[src/rtl/ogpu_quad_rom_streamer.sv]
// Read sequencer for the quad test ROM: walks a word range, hides the one-cycle ROM latency
// behind a credit-managed skid FIFO and emits a valid/ready stream with sop/eop markers.
// Optional OGPU_QUAD_STREAM_CSUM_EN adds a running wrap-around checksum of transferred words.
module ogpu_quad_rom_streamer #(
    parameter int ADDR_W         = 13,
    parameter int DATA_W         = 32,
    parameter int DEPTH          = 8192,
    parameter int WORDS_PER_QUAD = 8,
    parameter int COUNT_W        = 11,
    parameter int FIFO_DEPTH     = 4
) (
    input  logic               clk,
    input  logic               reset_n,
    input  logic               start,
    input  logic [ADDR_W-1:0]  base_addr,
    input  logic [COUNT_W-1:0] quad_count,
    input  logic               abort,
    output logic               busy,
    output logic               done,
    output logic [1:0]         status,
    output logic [ADDR_W-1:0]  rom_address,
    output logic               rom_chipselect,
    output logic               rom_clken,
    input  logic [DATA_W-1:0]  rom_readdata,
    output logic [DATA_W-1:0]  out_data,
    output logic               out_valid,
    input  logic               out_ready,
    output logic               out_sop,
    output logic               out_eop
`ifdef OGPU_QUAD_STREAM_CSUM_EN
    ,
    output logic [DATA_W-1:0]  csum
`endif
);
    localparam int END_W = ADDR_W + COUNT_W + 3;
    localparam int WIQ_W = $clog2(WORDS_PER_QUAD);
    localparam int PTR_W = $clog2(FIFO_DEPTH);
    localparam int CNT_W = $clog2(FIFO_DEPTH + 1);
    localparam int ENT_W = DATA_W + 2;

    typedef enum logic [1:0] {S_IDLE, S_RUN, S_DRAIN, S_DONE} state_t;

    state_t            state_q, state_d;
    logic [ADDR_W-1:0] addr_q, addr_d;
    logic [END_W-1:0]  words_left_q, words_left_d;
    logic [WIQ_W-1:0]  wiq_q, wiq_d;
    logic              inflight_q, inflight_d;
    logic              tag_sop_q, tag_sop_d;
    logic              tag_eop_q, tag_eop_d;
    logic [1:0]        status_q, status_d;
    logic [CNT_W-1:0]  count_q, count_d;
    logic [PTR_W-1:0]  wr_ptr_q, wr_ptr_d;
    logic [PTR_W-1:0]  rd_ptr_q, rd_ptr_d;
    logic [ENT_W-1:0]  mem_q [FIFO_DEPTH];
    logic [ENT_W-1:0]  mem_d [FIFO_DEPTH];

    logic             issue, flush, push, pop;
    logic [END_W-1:0] end_w;

    // Credit rule: registered occupancy plus the read still in flight must leave a free slot.
    assign issue = (state_q == S_RUN) && !abort &&
                   ((CNT_W+1)'(count_q) + (CNT_W+1)'(inflight_q) < (CNT_W+1)'(FIFO_DEPTH));
    assign flush = abort && ((state_q == S_RUN) || (state_q == S_DRAIN));
    assign push  = inflight_q && !flush;
    assign pop   = out_valid && out_ready;
    assign end_w = END_W'(base_addr) + END_W'(quad_count) * END_W'(WORDS_PER_QUAD);

    always_comb begin
        count_d  = count_q;
        wr_ptr_d = wr_ptr_q;
        rd_ptr_d = rd_ptr_q;
        mem_d    = mem_q;
        if (flush) begin
            count_d  = '0;
            wr_ptr_d = '0;
            rd_ptr_d = '0;
        end else begin
            if (push) begin
                mem_d[wr_ptr_q] = {tag_sop_q, tag_eop_q, rom_readdata};
                wr_ptr_d = (wr_ptr_q == PTR_W'(FIFO_DEPTH - 1)) ? '0 : wr_ptr_q + PTR_W'(1);
            end
            if (pop) begin
                rd_ptr_d = (rd_ptr_q == PTR_W'(FIFO_DEPTH - 1)) ? '0 : rd_ptr_q + PTR_W'(1);
            end
            case ({push, pop})
                2'b10:   count_d = count_q + CNT_W'(1);
                2'b01:   count_d = count_q - CNT_W'(1);
                default: count_d = count_q;
            endcase
        end
    end

    always_comb begin
        state_d      = state_q;
        addr_d       = addr_q;
        words_left_d = words_left_q;
        wiq_d        = wiq_q;
        status_d     = status_q;
        inflight_d   = issue;
        tag_sop_d    = tag_sop_q;
        tag_eop_d    = tag_eop_q;
        case (state_q)
            S_IDLE: begin
                if (start) begin
                    addr_d       = base_addr;
                    words_left_d = END_W'(quad_count) * END_W'(WORDS_PER_QUAD);
                    wiq_d        = '0;
                    if (quad_count == '0) begin
                        state_d  = S_DONE;
                        status_d = 2'b00;
                    end else if (end_w > END_W'(DEPTH)) begin
                        state_d  = S_DONE;
                        status_d = 2'b01;
                    end else begin
                        state_d  = S_RUN;
                        status_d = 2'b00;
                    end
                end
            end
            S_RUN: begin
                if (abort) begin
                    state_d  = S_DONE;
                    status_d = 2'b10;
                end else if (issue) begin
                    addr_d       = addr_q + ADDR_W'(1);
                    words_left_d = words_left_q - END_W'(1);
                    wiq_d        = (wiq_q == WIQ_W'(WORDS_PER_QUAD - 1)) ? '0 : wiq_q + WIQ_W'(1);
                    tag_sop_d    = (wiq_q == '0);
                    tag_eop_d    = (wiq_q == WIQ_W'(WORDS_PER_QUAD - 1));
                    if (words_left_q == END_W'(1)) state_d = S_DRAIN;
                end
            end
            S_DRAIN: begin
                if (abort) begin
                    state_d  = S_DONE;
                    status_d = 2'b10;
                end else if (!inflight_q && (count_d == '0)) begin
                    // Leaving on the final pop edge puts done right after the last beat.
                    state_d = S_DONE;
                end
            end
            S_DONE:  state_d = S_IDLE;
            default: state_d = S_IDLE;
        endcase
    end

    always_ff @(posedge clk or negedge reset_n) begin
        if (!reset_n) begin
            state_q      <= S_IDLE;
            addr_q       <= '0;
            words_left_q <= '0;
            wiq_q        <= '0;
            status_q     <= 2'b00;
            inflight_q   <= 1'b0;
            tag_sop_q    <= 1'b0;
            tag_eop_q    <= 1'b0;
            count_q      <= '0;
            wr_ptr_q     <= '0;
            rd_ptr_q     <= '0;
        end else begin
            state_q      <= state_d;
            addr_q       <= addr_d;
            words_left_q <= words_left_d;
            wiq_q        <= wiq_d;
            status_q     <= status_d;
            inflight_q   <= inflight_d;
            tag_sop_q    <= tag_sop_d;
            tag_eop_q    <= tag_eop_d;
            count_q      <= count_d;
            wr_ptr_q     <= wr_ptr_d;
            rd_ptr_q     <= rd_ptr_d;
        end
    end

    always_ff @(posedge clk) begin
        mem_q <= mem_d;
    end

    assign busy           = (state_q == S_RUN) || (state_q == S_DRAIN);
    assign done           = (state_q == S_DONE);
    assign status         = status_q;
    assign rom_address    = addr_q;
    assign rom_chipselect = issue;
    assign rom_clken      = issue;
    assign out_valid      = (count_q != '0);
    assign out_data       = mem_q[rd_ptr_q][DATA_W-1:0];
    assign out_sop        = out_valid && mem_q[rd_ptr_q][DATA_W+1];
    assign out_eop        = out_valid && mem_q[rd_ptr_q][DATA_W];

`ifdef OGPU_QUAD_STREAM_CSUM_EN
    logic [DATA_W-1:0] csum_q, csum_d;

    always_comb begin
        csum_d = csum_q;
        if ((state_q == S_IDLE) && start) csum_d = '0;
        else if (pop)                     csum_d = csum_q + out_data;
    end

    always_ff @(posedge clk or negedge reset_n) begin
        if (!reset_n) csum_q <= '0;
        else          csum_q <= csum_d;
    end

    assign csum = csum_q;
`else
    // Checksum disabled: no port and no adder.
`endif
endmodule

[config.mk]
export PLATFORM = asap7
export DESIGN_NAME = ogpu_quad_rom_streamer
export DESIGN_NICKNAME = d
export VERILOG_FILES = /design/src/rtl/ogpu_quad_rom_streamer.sv
export SDC_FILE = /design/constraint.sdc
export NUM_CORES = 1
export LEC_CHECK = 0
export BUFFER_PORTS_ARGS = -buffer_cell BUFx2_ASAP7_75t_R
export CAP_MARGIN = 30
export CORE_MARGIN = 1
export CORE_UTILIZATION = 65
export CORNER = TC
export CTS_BUF_LIST = BUFx4_ASAP7_75t_R
export CTS_CLUSTER_DIAMETER = 50
export DETAILED_ROUTE_END_ITERATION = 8
export GPL_TIMING_DRIVEN = 0
export PLACE_DENSITY = 0.88
export SYNTH_ARGS = -nofsm -noshare
export SYNTH_HDL_FRONTEND = slang
export SYNTH_SLANG_ARGS = --single-unit
[constraint.sdc]
# times in ps, capacitances in fF
create_clock -name clk -period 650 [get_ports clk]
set_input_delay 0 -clock clk [delete_from_list [all_inputs] [get_ports clk]]
set_output_delay 0 -clock clk [all_outputs]
set_load 5 [all_outputs]
==> flow_summary.yaml <==
outcome:
  status: "complete, no violations"
finish:
  syn_to_final_growth_pct: 25.20
  multi_input_area_sq_um: 72.42
  fin_nets: 1626
  num-fill-cells: 916
  instances_no_fill: 1687
  final_util: 0.8221
  layout-drive-gt1-share: 0.4166
  antennaDiodeCount: 0
  seq_area_sq_um: 61.27
die:
  start_util: 0.6566
  io_pins: 115
  die-height_um: 16.95
  core_area_sq_um: 221.3
  placementRows: 55
  die_area_sq_um: 287.4
  die_w_um: 16.95
setup_path:
  cp-startpoint: "state_q[0]$_DFFE_PN0P_"
  rr_worst_depth: 12
  critPathCapture: "rom_clken"
  endpoint_kind: "primary output"
  r2r_start: "state_q[0]$_DFFE_PN0P_"
  worst_r2r_endpoint: "words_left_q[22]$_DFFE_PN0P_"
  cp_max_fo: 12
  arrival_ps: 440
  reg2reg_slack_ps: 227
  critical_path_class: "reg -> out"
  cp.required_ps: 650
  startpoint_type: "register"
routing:
  viasPerCell: 7.092
  wl_per_cell_um: 2.043
  routed_wl_um: 3447
  via_count: 11960
  antenna_left: 0
  dr.pass1.iters: 5
  drc_errors: 0
  drt_iter0_drc: 292
sta:
  slew_violations: 0
  fmax_mhz: 2275
  min_period_over_period: 0.6764
  period_needed_ps: 439.6
  setup_viol: 0
  max_slew.worst_pin.slew_ps: 267.6
  hold_viol: 0
  fin_skew_ps: 10.15
  setup_tns_ps: 0
  rsz0062_at_grt: "no"
  max_slew_margin: 0.1638
  hold_ws_ps: 2.399
clock_tree:
  clk_pin_slew_worst_paths_ps: 37
  cts_hold_buf: 251
  clk_latency_ps: 85
  root_buffer: "BUFx4"
  cts.sinks: 193
  cts_inserted_buffers: 17
  postCtsSetupRepairBufs: 0
  cts_resized: 0
  tritoncts: "done"
  clockBufferDepth: 2
  htreeDepth: 4
power:
  pwr-share-clk: 0.112
  p_leak_nw: 149.2
  sw_frac_of_total: 0.4062
  max-vdd-ir-drop_mv: 4.229
  pwr-share-comb: 0.528
  power_switching_w: 0.0007670
  p_int_w: 0.001121
  power_density_nw_per_um2: 10380
  power_frac_seq: 0.360
job:
  drv_cap: 0
placed_design:
  io_buffers: 107
  dp.cells: 1402
  globalplace.congestion: 0.5467
  dp_hpwl_um: 2152
synth:
  synthXorXnorAreaFrac: 0.03321
  synthDominantCellAreaShare: 0.2729
  synth_comb_area_leader: "compound AO/OA/AOI/OAI gates"
  yosys.area_share.simple: 0.2121
  synthCells: 1129
  syn_area_per_cell_sq_um: 0.1287
  synthAdderAreaFrac: 0.006823
  synthArstFlopShare: 0.2953
  synth_common_cells: "229 x AO21x1, 139 x NOR2x1, 136 x DFFHQNx1"
  synth_compound_area_frac: 0.2462
  synth_seq_area_share: 0.4216
  ys.warnings.count: 1
  yosysUniqueCellTypes: 44
  synth_top_flop_cell: "DFFHQNx1"
  yosysMostFrequentCell: "AO21x1"
  synth.area.top_cells: "DFFHQNx1 27%, DFFASRHQNx1 15%, AO21x1 14%, NOR2x1 8.4%, BUFx2 3.8%"
  synth_top_area_cell: "DFFHQNx1"
  netlist_area_sq_um: 145.3
  synth_seq_cells: 193
hold_path:
  hp-class: "in -> reg"
global_routing:
  grt_pass1_wl_um: 5483
  grt_usage: 0.1462
  overflow: 0
  grt_pass1_vias: 11600
  grt_max_degree: 58
==> cells in the final DEF, fill, tap and decap left out, drive strengths merged, types with 11 or more instances in the layout <==
cell,synthesis,final
AND2,58,58
OR3,16,16
AND3,30,30
XNOR2,22,22
OAI21,13,13
OR4,11,11
NAND2,53,53
BUF,81,459
TIEHI,1,57
AO21,229,229
INV,121,129
OA211,45,45
AO32,11,11
DFFASRHQN,57,57
OA21,24,24
AOI21,12,12
DFFHQN,136,136
NOR2,139,139
==> cells by family (layout without fill, tap and decap cells) <==
kind of cell	count (synthesis)	in the layout
xor gates and xnor gates	30	30
buffers and inverters	202	594
DFF	193	193
other	1	57
adders and majority gates	7	7
AOI/OAI and AO/OA	357	357
and+or+nand+nor	339	339
==> how the worst min path moves through the flow <==
stage	depth (start not counted)	start	to	slack [ps]
floorplan	0	reset_n	count_q[0]$_DFF_PN0_	-21
global placement	2	rom_readdata[9]	mem_q[111]$_DFFE_PP_	30
detailed placement	2	rom_readdata[22]	mem_q[124]$_DFFE_PP_	30
CTS	6	quad_count[0]	words_left_q[3]$_DFFE_PN0P_	0.5
global route	6	rom_readdata[27]	mem_q[61]$_DFFE_PP_	0.2
finish	6	rom_readdata[23]	mem_q[91]$_DFFE_PP_	2
==> layout make-up <==
class / instances / area share
plain buffers: 81 / 0.03430
tie cells: 57 / 0.01370
flip-flops and latches: 193 / 0.3367
repair buffers: 360 / 0.1442
clock buffers: 18 / 0.01010
clock inverters: 14 / 0.01587
inverters: 121 / 0.02941
well taps: 110 / 0.01763
multi-input cells: 733 / 0.3980
==> power groups by stage <==
stage	Clock, W	Sequential (W)	Combinational, W
after detailed placement	0	0.000691	0.000913
final	0.000212	0.000680	0.000997
after floorplan	0	0.000680	0.000751
after CTS	0.000212	0.000677	0.000982
after global placement	0	0.000689	0.000903
after global routing	0.000221	0.000687	0.00103
==> sequential cells by signal (all words and copies together), names as in the netlist, 2 cells and up <==
| register | cells |
|---|---|
| count_q | 3 |
| mem_q | 136 |
| rd_ptr_q | 2 |
| rom_address | 13 |
| state_q | 2 |
| status | 2 |
| wiq_q | 3 |
| words_left_q | 27 |
| wr_ptr_q | 2 |
==> stage by stage <==
stage / power, W / worst slack [ps] / area, sq um
4_1_cts: 0.001870 / 210.7 / 181.8
2_1_floorplan: 0.001431 / 257.3 / 147.8
3_3_place_gp: 0.001592 / 236.3 / 158.8
5_1_grt: 0.001941 / 192.0 / 181.9
3_5_place_dp: 0.001604 / 234.0 / 158.8
6_report: 0.001888 / 210.4 / 181.9
==> per-layer routing <==
layer  global-route usage  wire, um
M3                 0.3368      1887
M5                0.03419        96
M7                      0         0
M4                0.03382       414
M2                 0.3013      1048
M6                      0         0
==> worst max-delay path, stage by stage (launching register included) <==
cell         delay (ps)
DFFASRHQNx1          85
INVx1                28
NAND2x1              31
OR3x1                39
BUFx6f               25
INVx5                11
BUFx2                31
BUFx2                50
BUFx2                30
BUFx2                26
(Power assumes the default switching activity.)
